## config.mk

```make
export PLATFORM = asap7
export DESIGN_NAME = sam_mouse
export DESIGN_NICKNAME = d
export VERILOG_FILES = /design/src/rtl/sam_mouse.sv
export SDC_FILE = /design/constraint.sdc
export NUM_CORES = 1
export LEC_CHECK = 0
export BUFFER_PORTS_ARGS = -buffer_cell BUFx3_ASAP7_75t_R
export CORE_MARGIN = 1.2
export CORE_UTILIZATION = 35
export CORNER = TC
export DETAILED_ROUTE_END_ITERATION = 8
export PLACE_DENSITY_LB_ADDON = 0.3
export SLEW_MARGIN = 40
export SYNTH_ARGS = -nofsm -noshare
export SYNTH_HDL_FRONTEND = slang
export SYNTH_SLANG_ARGS = --single-unit
```

## constraint.sdc

```tcl
# times in ps, capacitances in fF
create_clock -name clk_sys -period 700 [get_ports clk_sys]
set_clock_uncertainty 10 [all_clocks]
set_input_delay 0 -clock clk_sys [delete_from_list [all_inputs] [get_ports clk_sys]]
set_output_delay 0 -clock clk_sys [all_outputs]
set_load 0.5 [all_outputs]
```

## src/rtl/sam_mouse.sv

```systemverilog
// -----------------------------------------------------------------------------
// sam_mouse
//
// SAM Coupe mouse interface. Receives the PS/2 mouse byte stream from the MiST
// I/O block, assembles 3-byte movement packets into saturating 12-bit X/Y
// accumulators plus a live button register, and serves the SAM mouse
// nibble-sequence protocol to the ASIC port-254 read mux.
//
// Ports:
//   clk_sys         in   system clock
//   rst_n           in   asynchronous active-low reset
//   ps2_mouse_clk   in   PS/2 clock (asynchronous, synchronised here)
//   ps2_mouse_data  in   PS/2 data  (asynchronous, synchronised here)
//   rd              in   one-cycle pulse at the end of each mouse-port read
//   dout[3:0]       out  current protocol nibble (combinational from index)
//   active          out  high while the sequence index is nonzero
//   pkt_stb         out  one-cycle pulse after a complete packet is accumulated
//
// Build option:
//   PS2_FILTER_EN   when defined, the synchronised PS/2 clock passes through an
//                   8-sample stability filter before edge detection.
// -----------------------------------------------------------------------------
module sam_mouse #(
  parameter int TIMEOUT_CYCLES  = 4800,
  parameter int FRAME_TO_CYCLES = 19200
) (
  input  logic       clk_sys,
  input  logic       rst_n,
  input  logic       ps2_mouse_clk,
  input  logic       ps2_mouse_data,
  input  logic       rd,
  output logic [3:0] dout,
  output logic       active,
  output logic       pkt_stb
);

  localparam int TO_W = $clog2(TIMEOUT_CYCLES + 1);
  localparam int FT_W = $clog2(FRAME_TO_CYCLES + 1);

  // Overflowed deltas are replaced by the extreme value of their sign.
  function automatic logic signed [8:0] ps2_delta(input logic sgn,
                                                  input logic ovf,
                                                  input logic [7:0] mag);
    if (ovf) return sgn ? 9'sh100 : 9'sh0FF;
    return {sgn, mag};
  endfunction

  // 12-bit + 9-bit signed add, clamped to +2047 / -2048. The 13-bit sum
  // cannot overflow itself, so the top two bits disagreeing flags saturation.
  function automatic logic signed [11:0] sat_add(input logic signed [11:0] acc,
                                                 input logic signed [8:0]  d);
    logic [12:0] s;
    s = {acc[11], acc} + {{4{d[8]}}, d};
    if (s[12] != s[11]) return s[12] ? 12'sh800 : 12'sh7FF;
    return s[11:0];
  endfunction

  // ---------------------------------------------------------------------------
  // Input synchronisers
  // ---------------------------------------------------------------------------
  logic clk_s1_q, clk_s1_d, clk_s2_q, clk_s2_d;
  logic dat_s1_q, dat_s1_d, dat_s2_q, dat_s2_d;
  logic ps2_clk_lvl;

  always_comb begin
    clk_s1_d = ps2_mouse_clk;
    clk_s2_d = clk_s1_q;
    dat_s1_d = ps2_mouse_data;
    dat_s2_d = dat_s1_q;
  end

  always_ff @(posedge clk_sys or negedge rst_n) begin
    if (!rst_n) begin
      clk_s1_q <= 1'b1;
      clk_s2_q <= 1'b1;
      dat_s1_q <= 1'b1;
      dat_s2_q <= 1'b1;
    end else begin
      clk_s1_q <= clk_s1_d;
      clk_s2_q <= clk_s2_d;
      dat_s1_q <= dat_s1_d;
      dat_s2_q <= dat_s2_d;
    end
  end

`ifdef PS2_FILTER_EN
  // Filtered level only moves after 8 consecutive equal samples.
  logic [7:0] filt_sh_q, filt_sh_d;
  logic       clk_filt_q, clk_filt_d;

  always_comb begin
    filt_sh_d  = {filt_sh_q[6:0], clk_s2_q};
    clk_filt_d = clk_filt_q;
    if (filt_sh_d == 8'hFF)      clk_filt_d = 1'b1;
    else if (filt_sh_d == 8'h00) clk_filt_d = 1'b0;
  end

  always_ff @(posedge clk_sys or negedge rst_n) begin
    if (!rst_n) begin
      filt_sh_q  <= 8'hFF;
      clk_filt_q <= 1'b1;
    end else begin
      filt_sh_q  <= filt_sh_d;
      clk_filt_q <= clk_filt_d;
    end
  end

  assign ps2_clk_lvl = clk_filt_q;
`else
  assign ps2_clk_lvl = clk_s2_q;
`endif

  // ---------------------------------------------------------------------------
  // PS/2 frame receiver
  // ---------------------------------------------------------------------------
  logic            clk_prev_q, clk_prev_d;
  logic            clk_fall, clk_edge;
  logic [3:0]      bit_cnt_q, bit_cnt_d;
  logic [FT_W-1:0] ft_cnt_q, ft_cnt_d;
  logic [7:0]      shift_q, shift_d;
  logic            par_q, par_d;
  logic            byte_vld, byte_err;

  assign clk_fall = clk_prev_q & ~ps2_clk_lvl;
  assign clk_edge = clk_prev_q ^ ps2_clk_lvl;

  always_comb begin
    clk_prev_d = ps2_clk_lvl;
    bit_cnt_d  = bit_cnt_q;
    ft_cnt_d   = ft_cnt_q;
    shift_d    = shift_q;
    par_d      = par_q;
    byte_vld   = 1'b0;
    byte_err   = 1'b0;

    if (clk_fall) begin
      if (bit_cnt_q == 4'd0) begin
        // A high start bit is line noise; stay idle.
        if (!dat_s2_q) bit_cnt_d = 4'd1;
      end else if (bit_cnt_q <= 4'd8) begin
        shift_d   = {dat_s2_q, shift_q[7:1]};
        bit_cnt_d = bit_cnt_q + 4'd1;
      end else if (bit_cnt_q == 4'd9) begin
        par_d     = dat_s2_q;
        bit_cnt_d = 4'd10;
      end else begin
        bit_cnt_d = 4'd0;
        if (dat_s2_q && (^{shift_q, par_q})) byte_vld = 1'b1;
        else                                 byte_err = 1'b1;
      end
    end

    // Abandon a partial frame if the clock stalls mid-frame.
    if (bit_cnt_q == 4'd0 || clk_edge) begin
      ft_cnt_d = '0;
    end else if (ft_cnt_q == FT_W'(FRAME_TO_CYCLES - 1)) begin
      ft_cnt_d  = '0;
      bit_cnt_d = 4'd0;
    end else begin
      ft_cnt_d = ft_cnt_q + 1'b1;
    end
  end

  // ---------------------------------------------------------------------------
  // Packet assembly, accumulators and read sequence
  // ---------------------------------------------------------------------------
  logic [1:0]        byte_idx_q, byte_idx_d;
  logic [6:0]        hdr_q, hdr_d;      // {yovf, xovf, ysgn, xsgn, mid, right, left}
  logic [7:0]        b1_q, b1_d;
  logic              pkt_done;
  logic signed [8:0] dx, dy;
  logic [2:0]        btn_q, btn_d;
  logic signed [11:0] acc_x_q, acc_x_d, acc_y_q, acc_y_d;
  logic signed [11:0] acc_x_base, acc_y_base;
  logic [2:0]        snap_btn_q, snap_btn_d;
  logic signed [11:0] snap_x_q, snap_x_d, snap_y_q, snap_y_d;
  logic [3:0]        idx_q, idx_d;
  logic [TO_W-1:0]   to_cnt_q, to_cnt_d, to_cnt_inc;
  logic              active_q, active_d;
  logic              pkt_stb_q, pkt_stb_d;
  logic              rd_snap;

  assign dx = ps2_delta(hdr_q[3], hdr_q[5], b1_q);
  assign dy = ps2_delta(hdr_q[4], hdr_q[6], shift_q);

  always_comb begin
    byte_idx_d = byte_idx_q;
    hdr_d      = hdr_q;
    b1_d       = b1_q;
    pkt_done   = 1'b0;

    if (byte_err) begin
      byte_idx_d = 2'd0;
    end else if (byte_vld) begin
      case (byte_idx_q)
        2'd0: begin
          // Bit 3 is always set in a header byte; use it to resync.
          if (shift_q[3]) begin
            hdr_d      = {shift_q[7:4], shift_q[2:0]};
            byte_idx_d = 2'd1;
          end
        end
        2'd1: begin
          b1_d       = shift_q;
          byte_idx_d = 2'd2;
        end
        default: begin
          byte_idx_d = 2'd0;
          pkt_done   = 1'b1;
        end
      endcase
    end
  end

  always_comb begin
    rd_snap    = rd && (idx_q == 4'd0);
    btn_d      = btn_q;
    snap_btn_d = snap_btn_q;
    snap_x_d   = snap_x_q;
    snap_y_d   = snap_y_q;
    idx_d      = idx_q;
    to_cnt_inc = (to_cnt_q == TO_W'(TIMEOUT_CYCLES)) ? to_cnt_q : to_cnt_q + 1'b1;
    to_cnt_d   = to_cnt_inc;
    pkt_stb_d  = pkt_done;

    // A snapshot read clears the accumulators before a same-cycle packet adds.
    acc_x_base = rd_snap ? 12'sd0 : acc_x_q;
    acc_y_base = rd_snap ? 12'sd0 : acc_y_q;
    acc_x_d    = acc_x_base;
    acc_y_d    = acc_y_base;

    if (pkt_done) begin
      acc_x_d = sat_add(acc_x_base, dx);
      acc_y_d = sat_add(acc_y_base, dy);
      btn_d   = hdr_q[2:0];
    end

    if (rd_snap) begin
      snap_btn_d = btn_q;
      snap_x_d   = acc_x_q;
      snap_y_d   = acc_y_q;
    end

    if (rd) begin
      to_cnt_d = '0;
      if (idx_q != 4'd8) idx_d = idx_q + 4'd1;
    end else if (to_cnt_inc == TO_W'(TIMEOUT_CYCLES) && idx_q != 4'd0) begin
      idx_d = 4'd0;
    end

    active_d = (idx_d != 4'd0);
  end

  always_comb begin
    case (idx_q)
      4'd1:    dout = {1'b1, ~snap_btn_q[2], ~snap_btn_q[1], ~snap_btn_q[0]};
      4'd2:    dout = snap_y_q[11:8];
      4'd3:    dout = snap_y_q[7:4];
      4'd4:    dout = snap_y_q[3:0];
      4'd5:    dout = snap_x_q[11:8];
      4'd6:    dout = snap_x_q[7:4];
      4'd7:    dout = snap_x_q[3:0];
      default: dout = 4'hF;
    endcase
  end

  assign active  = active_q;
  assign pkt_stb = pkt_stb_q;

  // Control and architectural state
  always_ff @(posedge clk_sys or negedge rst_n) begin
    if (!rst_n) begin
      clk_prev_q <= 1'b1;
      bit_cnt_q  <= '0;
      ft_cnt_q   <= '0;
      byte_idx_q <= '0;
      btn_q      <= '0;
      acc_x_q    <= '0;
      acc_y_q    <= '0;
      snap_btn_q <= '0;
      snap_x_q   <= '0;
      snap_y_q   <= '0;
      idx_q      <= '0;
      to_cnt_q   <= '0;
      active_q   <= 1'b0;
      pkt_stb_q  <= 1'b0;
    end else begin
      clk_prev_q <= clk_prev_d;
      bit_cnt_q  <= bit_cnt_d;
      ft_cnt_q   <= ft_cnt_d;
      byte_idx_q <= byte_idx_d;
      btn_q      <= btn_d;
      acc_x_q    <= acc_x_d;
      acc_y_q    <= acc_y_d;
      snap_btn_q <= snap_btn_d;
      snap_x_q   <= snap_x_d;
      snap_y_q   <= snap_y_d;
      idx_q      <= idx_d;
      to_cnt_q   <= to_cnt_d;
      active_q   <= active_d;
      pkt_stb_q  <= pkt_stb_d;
    end
  end

  // Byte data holding registers; qualified by the counters above.
  always_ff @(posedge clk_sys) begin
    shift_q <= shift_d;
    par_q   <= par_d;
    hdr_q   <= hdr_d;
    b1_q    <= b1_d;
  end

endmodule

```

Word-level counts from Yosys, hierarchy flattened. Index checks and enable logic that the tools add are counted.

Bits in registers: 123. Input bits: 5. Output and inout bits: 6. Logic and storage cells: 125.

$add $sub $neg: 6. Order comparisons: 1. Equal/unequal tests: 16. Multiplexer cells: 54. Bitwise gates (word level): 9. Reductions and logical operators: 17.

Operators by type and width (count): $mux W12 (10); $mux W9 (6); $mux W4 (10); $mux W15 (2); $pmux W4 S7 (1); $add A12 B9 Y13 (2); $eq A13 B13 Y1 const B (2); $mux W13 (2); $mux W1 (19); $eq A4 B3 Y1 const B (4); $add A15 B1 Y15 const B (1); $eq A15 B15 Y1 const B (1); $add A13 B1 Y13 const B (1); $reduce_xor A9 Y1 (1); $add A4 B1 Y4 const B (2); $eq A4 B2 Y1 const B (2); $logic_not A4 Y1 (2); $reduce_and A4 Y1 (2); $reduce_bool A4 Y1 (2); $not A1 Y1 (7); $mux W2 (3); $reduce_and A3 Y1 (2); $eq A4 B1 Y1 const B (1); $eq A4 B4 Y1 const B (1); other kinds (14) (17).

Depth between registers and ports, before layout. Gate-level depths: netlist of the first run.

Depth after elaboration: 12. Depth in mapped cells: 19. Gate-level depth less buffers: 16.

Worst setup path before layout of the first run. No wires, ideal clock.

Kind: register -> register. Start: register idx_q[2]. End: register acc_y_q[9]. Setup time: 8.7 ps. Arrival time: 595.5 ps. Required time: 681.3 ps. Setup slack: 85.8 ps. Cell stages (with the launch flop): 18. Path buffers: 2. Period minus slack after synthesis: 614.2 ps. Path through: DFFASRHQNx1 -> BUFx3 -> AND5x2 -> OR2x2 -> BUFx2 -> OR3x1 -> NAND3x1 -> AO21x1 -> AOI21x1 -> MAJx2 -> MAJx2 -> OA21x2 -> OA21x2 -> FAx1 -> AND2x2 -> AND2x2 -> AO21x1 -> OR3x1.

Word-level cells in the longest chain between the ends: 9. Elaborated cells on any way between the ends: 11. Those cells by class: add/sub: 1; eq/ne: 1; mux: 7; reduce/logical: 2.

RTL lines: start, declared (RTL line 177) `logic [3:0] idx_q, idx_d;`; start signal, assigned (RTL line 298) `idx_q <= idx_d;`; $logic_not A4 Y1 * (RTL line 216) `rd_snap = rd && (idx_q == 4'd0);`; $logic_and A1 B1 Y1 * (RTL line 216); $mux W12 * (RTL line 228) `acc_y_base = rd_snap ? 12'sd0 : acc_y_q;`; $add A12 B9 Y13 (RTL line 53) `s = {acc[11], acc} + {{4{d[8]}}, d};`; $ne A1 B1 Y1 (RTL line 54) `if (s[12] != s[11]) return s[12] ? 12'sh800 : 12'sh7FF;`; $mux W1 (RTL line 54); $mux W1 (RTL line 232) `if (pkt_done) begin`; $mux W12 (RTL line 55) `return s[11:0];`; $mux W12 * (RTL line 232); named net acc_y_d[9] (RTL line 173) `logic signed [11:0] acc_x_q, acc_x_d, acc_y_q, acc_y_d;`; end signal, assigned (RTL line 294) `acc_y_q <= acc_y_d;`; end, declared (RTL line 173).

The timed path passes the listed nets; every way through them passes the cells marked *. The select of a mux whose other input is x is not followed. A chain may end at the register's enable or synchronous reset.

Final worst setup path of the first run.
Start: register hdr_q[5]. End: register acc_x_q[3].

Word-level cells in the longest chain between the ends: 8. Elaborated cells on any way between the ends: 10. Those cells by class: add/sub: 1; eq/ne: 1; mux: 8.

RTL lines: start, declared (RTL line 168) `logic [6:0] hdr_q, hdr_d;`; start signal, assigned (RTL line 309) `hdr_q <= hdr_d;`; $mux W1 * (RTL line 44) `if (ovf) return sgn ? 9'sh100 : 9'sh0FF;`; $mux W9 * (RTL line 45) `return {sgn, mag};`; $add A12 B9 Y13 * (RTL line 53); $ne A1 B1 Y1 (RTL line 54); $mux W1 (RTL line 54); $mux W1 (RTL line 232); $mux W12 * (RTL line 55); $mux W12 * (RTL line 232); named net acc_x_d[3] (RTL line 173); end signal, assigned (RTL line 278) `acc_x_q <= '0;`; end signal, assigned (RTL line 293) `acc_x_q <= acc_x_d;`; end, declared (RTL line 173).

Marked as above.

==> summary.md, run 1 <==
| Metric | Value |
|---|---|
| Routed wire length | 1990 um |
| Vias in the first global route | 6440 |
| Commonest non-fill, non-tap cells in the layout | DFFASRHQNx1 (99), TIEHIx1 (99), AND2x2 (77), AOI21x1 (58), OR3x1 (57) |
| Worst Tran Pin Value | 147 ps |
| Primary FF master, synth | DFFASRHQNx1 |
| Top-Level Pins | 11 |
| Cts repair resizes | 0 |
| Fill count | 1501 |
| Req. time, crit path | 754 ps |
| Max Cap Viol | 0 |
| Async set-reset flop share out of synthesis | 80.5% |
| Average wire per standard cell | 1.88 um |
| Register area | 44.5 um^2 |
| WS Path Type | reg2reg |
| Nets | 922 |
| DR vias/cell | 6.84 |
| Largest net degree at the start of global routing | 65 |
| Crit. End Element | flop |
| Placed cell areas | 117 um^2 |
| Tot Pwr | 1.06 mW |
| Chip width | 20.1 um |
| Hold buffer count at CTS | 22 |
| Final hold vios | 0 |
| RR Startpoint | hdr_q[5] |
| Gate Count Post-Synth | 788 |
| Clock buffer depth | 2 |
| Leak Pwr | 97.5 nW |
| DR iter-0 viols | 162 |
| Layout Utilization | 40.2% |
| CTS H-tree depth | 4 |
| Final Instance Area | 124 um^2 |
| Seq/Total Area, Yosys | 40.4% |
| Setup violators final | 0 |
| Peak fanout along the critical path | 11 |
| Worst skew pair latency | 85 ps |
| VDD IR max | 2.26 mV |
| Die height | 20.1 um |
| Synth warn | 1 |
| Worst rel slew slack | 54.2% |
| Sink Count | 123 |
| CTS buffer count | 17 |
| Mapped Area | 110 um^2 |
| Synth Register Bits | 123 |
| Final Cycle Share | 91.6% |
| DR vias | 7212 |
| Area grow syn2layout | 12.9% |
| CP Launch Type | flop |
| Worst min-delay path class | in2reg |
| Antenna diodes | 0 |
| Residual DRC count | 0 |
| Max Clk Rate | 1560 MHz |
| Grt ovf | 0 |
| Port bufs | 10 |
| Post-CTS setup buffer count | 0 |
| Initial Util | 35.6% |
| Placer Congestion | 0.551 |
| CTS tree | done |
| RSZ-0062 raised after global routing | no |
| Power Density | 8500 mW/mm^2 |
| Root Driver | BUFx4 |
| Global-route wire length before repair | 3230 um |
| DRT Pass-1 Iters | 3 |
| Tot GR Track Use | 6.04% |
| Area of the multi-input gates | 60.1 um^2 |
| Die area | 406 um^2 |
| Crit path from | hdr_q[5] |
| Yosys cell types | 41 |
| Placement Rows | 65 |
| Slew Viols, Final | 0 |
| Post-Syn Area per Cell | 0.140 um^2 |
| Status | finished, final reports clean |
| Critical path data arrival time | 695 ps |
| Hold Path Origin | ps2_mouse_data |
| Clk slew on worst S/H paths | 14 ps |
| Antenna viol nets, final | 0 |
| Setup TNS | 0 ps |
| Hpwl dp | 1430 um |
| Post-layout min period | 641 ps |
| Ratio of cells with drive above 1 in the final layout | 32.1% |
| CORE AREA | 310 um^2 |
per-layer routing:
metal | GRT usage [%] | vias up | wire length [um]
M1 | - | 2822 | -
M2 | 14.6 | 4140 | 858
M3 | 12.0 | 230 | 1000
M4 | 1.60 | 20 | 99
M5 | 1.31 | 0 | 25
M6 | 0 | 0 | 0
M7 | 0 | - | 0
registers in the layout (all words and copies together) (netlist names):
| name | flops |
|---|---|
| snap_y_q | 12 |
| snap_btn_q | 3 |
| pkt_stb | 1 |
| active | 1 |
| dat_s1_q | 1 |
| clk_s1_q | 1 |
| bit_cnt_q | 4 |
| byte_idx_q | 2 |
| clk_prev_q | 1 |
| snap_x_q | 12 |
| dat_s2_q | 1 |
| to_cnt_q | 13 |
| shift_q | 8 |
| acc_y_q | 12 |
| par_q | 1 |
| ft_cnt_q | 15 |
| b1_q | 8 |
| hdr_q | 7 |
| idx_q | 4 |
| acc_x_q | 12 |
| btn_q | 3 |
| clk_prev_d | 1 |
cell type report:
cell class	count	share of cell area, %
Multi-Input combinational cell	571	48.3
Sequential cell	123	35.8
Clock buffer	27	3.79
Timing Repair Buffer	52	3.62
Tie cell	99	3.48
Clock inverter	4	0.258
Tap cell	130	3.05
Inverter	49	1.75
synthesized netlist by cell type, types with 2 or more instances:
cell type	number	area (um^2)
AO32x1	5	0.583
DFFASRHQNx1	99	37.5
OA211x2	11	1.28
NOR3x1	4	0.642
OAI21x1	19	2.22
AND4x1	12	1.22
AOI211x1	2	0.350
XOR2x2	12	1.92
OA21x2	21	2.14
AND5x1	5	0.583
NAND3x1	2	0.321
AND2x2	77	6.74
DFFHQNx1	24	7.00
AOI21x1	58	6.77
MAJx2	18	2.36
AND3x1	31	2.71
AO221x1	8	1.17
OR2x2	38	3.32
AO21x1	55	4.81
OA22x2	2	0.292
XNOR2x1	5	0.875
FAx1	4	0.816
NAND2x1	47	4.11
XNOR2x2	29	4.65
BUFx2	37	2.70
INVx1	48	2.10
OR4x1	8	0.816
AO22x1	2	0.262
BUFx3	5	0.437
NOR2x1	33	2.89
OR3x1	57	4.99
kinds of logic (layout without fill, tap and decap cells):
logic type | Yosys count | count (layout) | share of synthesized area, %
simple gates | 317 | 317 | 26.2
compound gates | 186 | 186 | 18.6
flops | 123 | 123 | 40.4
buf+inv | 93 | 132 | 5.05
xor+xnor | 46 | 46 | 6.76
fa+ha+maj | 22 | 22 | 2.88
other cells | 1 | 99 | 0.0397
where the power goes:
| group | total, mW | internal (mW) | switching, mW | leakage (nW) |
|---|---|---|---|---|
| registers | 0.311 | 0.252 | 0.0591 | 20.9 |
| logic | 0.526 | 0.269 | 0.257 | 69.4 |
| clock network | 0.220 | 0.137 | 0.0831 | 7.20 |
through the flow:
step	setup slack (ps)	hold slack, ps	instances
after floorplan	85.8	-36.7	886
after global placement	76.8	-5.97	998
after detailed placement	62.9	-5.92	998
after CTS	57.8	3.01	1051
after global routing	32.9	3.28	1055
final	59.0	8.15	1055
final timing paths:
path | end | cells past startpoint | slack (ps)
worst min register to register | dat_s2_q | 1 | 37
min in group asynchronous | to_cnt_q[6] | 8 | 8
worst min-delay path | dat_s1_q | 7 | 8
worst max-delay path | acc_x_q[3] | 16 | 59
max in group asynchronous | dat_s2_q | 10 | 557
worst max register to register | acc_x_q[3] | 16 | 59
critical path, cell delays in order, from the launching register on:
cell,delay (ps)
DFFHQNx1,63
INVx1,40
NAND2x1,65
AOI211x1,38
OR4x1,42
OA211x2,42
OAI21x1,13
AO221x1,33
NAND2x1,15
AND2x2,21
OR3x1,31
FAx1,59
XOR2x2,56
INVx1,24
OR3x1,35
AOI21x1,12
AO21x1,20
Power figures use the tool's default switching activity.
==> run 2, diff against run 1 <==
Settings changed: CORE_MARGIN 1.2 to 1, RECOVER_POWER set to 25.
==> summary.md, run 2 (synthesis gave the netlist of run 1 again) <==
| Metric | Value |
|---|---|
| Status | finished, final reports clean (unchanged) |
| Worst rel slew slack | 45.2% (was 54.2%) |
| Tot GR Track Use | 6.13% (was 6.04%) |
| Minimum setup slack after placement | 64.0 ps (was 62.9 ps) |
| Power Density | 8430 mW/mm^2 (was 8500 mW/mm^2) |
| CORE AREA | 311 um^2 (was 310 um^2) |
| Clk slew on worst S/H paths | 17 ps (was 14 ps) |
| Final hold vios | 0 (unchanged) |
| VDD IR max | 2.25 mV (was 2.26 mV) |
| Largest net degree at the start of global routing | 61 (was 65) |
| Root Driver | BUFx4 (unchanged) |
| Placer Congestion | 0.571 (was 0.551) |
| WS Path Type | reg2reg (unchanged) |
| CTS buffer count | 17 (unchanged) |
| Setup TNS | 0 ps (unchanged) |
| R2R depth | 16 (unchanged) |
| Slew Viols, Final | 0 (unchanged) |
| Cts repair resizes | 0 (unchanged) |
| DRT Pass-1 Iters | 4 (was 3) |
| Worst skew pair latency | 86 ps (was 85 ps) |
| Peak fanout along the critical path | 11 (unchanged) |
| Die height | 19.7 um (was 20.1 um) |
| Tot Pwr | 1.06 mW (about the same) |
| Area grow syn2layout | 14.1% (was 12.9%) |
| Ratio of cells with drive above 1 in the final layout | 32.3% (was 32.1%) |
| Grt ovf | 0 (unchanged) |
| Placed cell areas | 117 um^2 (about the same) |
| Antenna diodes | 0 (unchanged) |
| Die area | 390 um^2 (was 406 um^2) |
| Hold buffer count at CTS | 22 (unchanged) |
| DR vias | 7114 (was 7212) |
| Antenna viol nets, final | 0 (unchanged) |
| Initial Util | 35.5% (was 35.6%) |
| Commonest non-fill, non-tap cells in the layout | DFFASRHQNx1 (99), TIEHIx1 (99), AND2x2 (77), AOI21x1 (58), OR3x1 (57) (unchanged) |
| Max reg flops | 15 (unchanged) |
| Max Clk Rate | 1550 MHz (was 1560 MHz) |
| Global-route wire length before repair | 3140 um (was 3230 um) |
| Chip width | 19.7 um (was 20.1 um) |
| CP Launch Type | flop (unchanged) |
| Average wire per standard cell | 1.80 um (was 1.88 um) |
| Biggest register | ft_cnt_q (unchanged) |
| Final Instance Area | 126 um^2 (was 124 um^2) |
| Final worst slack | 54.1 ps (was 59.0 ps) |
| Top-Level Pins | 11 (unchanged) |
| Vias in the first global route | 6444 (was 6440) |
| Leak Pwr | 97.3 nW (was 97.5 nW) |
| DR vias/cell | 6.73 (was 6.84) |
| Routed wire length | 1900 um (was 1990 um) |
| CTS tree | done (unchanged) |
| Residual DRC count | 0 (unchanged) |
| Register area | 44.5 um^2 (unchanged) |
| Filler-free cell count of the finished design | 1057 (was 1055) |
| Port bufs | 10 (unchanged) |
| Req. time, crit path | 753 ps (was 754 ps) |
| Layout Utilization | 40.5% (was 40.2%) |
| Post-layout min period | 646 ps (was 641 ps) |
| Top flop regs | ft_cnt_q x15, to_cnt_q x13 (unchanged) |
| Worst Tran Pin Value | 175 ps (was 147 ps) |
| Sink Count | 123 (unchanged) |
| Clock buffer depth | 2 (unchanged) |
| Fill count | 1518 (was 1501) |
| Crit. End Element | flop (unchanged) |
| Worst Hold Slack | 1.83 ps (was 8.15 ps) |
| Placement Rows | 65 (unchanged) |
| Max Cap Viol | 0 (unchanged) |
| Nets | 923 (was 922) |
| FF-to-FF End | acc_x_q[3] (unchanged) |
| Hpwl dp | 1390 um (was 1430 um) |
| CTS H-tree depth | 4 (unchanged) |
| Final Cycle Share | 92.3% (was 91.6%) |
| Worst min-delay path class | in2async (was in2reg) |
| Area of the multi-input gates | 60.1 um^2 (unchanged) |
| Post-CTS setup buffer count | 0 (unchanged) |
| DP Cell Count | 997 (was 998) |
| Critical path data arrival time | 699 ps (was 695 ps) |
| RSZ-0062 raised after global routing | no (unchanged) |
| Flop2flop setup slack | 54 ps (was 59 ps) |
| RR Startpoint | hdr_q[5] (unchanged) |
| Setup violators final | 0 (unchanged) |
| DR iter-0 viols | 233 (was 162) |
[run 2: changes by cell type in the layout (fill, tap and decap cells not counted), moves of 2 or more]
cell,delta
BUFx12,-2
CKINVDCx5p33,+2
CKINVDCx6p67,+4
BUFx3,-4
INVx6,+3
INVx5,+2
[run 2: where the power goes]
part,total [mW],switching [mW],internal (mW)
clock,0.226,0.106,0.120
combinational,0.525,0.256,0.269
sequential,0.310,0.0585,0.251
[run 2: final cells by class]
type / count / area share (%)
clock inverters: 14 / 2.25
well taps: 130 / 3.01
inverters: 49 / 1.73
multi-input cells: 571 / 47.8
repair buffers: 53 / 3.52
flip-flops and latches: 123 / 35.4
tie cells: 99 / 3.44
clock buffers: 18 / 2.84
[run 2: worst max path at each step]
stage	startpoint	end	slack, ps	depth (start not counted)
after floorplan	idx_q[2]	acc_y_q[9]	86	17
after global placement	hdr_q[5]	acc_x_q[2]	77	16
after detailed placement	hdr_q[5]	acc_x_q[3]	64	16
after CTS	hdr_q[5]	acc_x_q[3]	59	16
after global routing	hdr_q[5]	acc_x_q[2]	32	16
final	hdr_q[5]	acc_x_q[3]	54	16
[run 2: metal layers]
layer / part of all wire, % / GRT usage (%) / routed length, um / vias to the layer above
M7: 0 / 0 / 0 / -
M6: 0 / 0 / 0 / 0
M5: 1.1 / 1.24 / 20 / 0
M4: 4.6 / 1.57 / 88 / 17
M3: 50 / 12.2 / 958 / 213
M2: 44 / 14.8 / 831 / 4059
M1: - / - / - / 2825
[run 2: critical path, cell delays in order (launching register included)]
cell	delay, ps
DFFHQNx1	64
INVx1	39
NAND2x1	63
AOI211x1	37
OR4x1	42
OA211x2	41
OAI21x1	12
AO221x1	32
NAND2x1	15
AND2x2	22
OR3x1	31
FAx1	59
XOR2x2	56
INVx1	26
OR3x1	36
AOI21x1	13
AO21x1	21
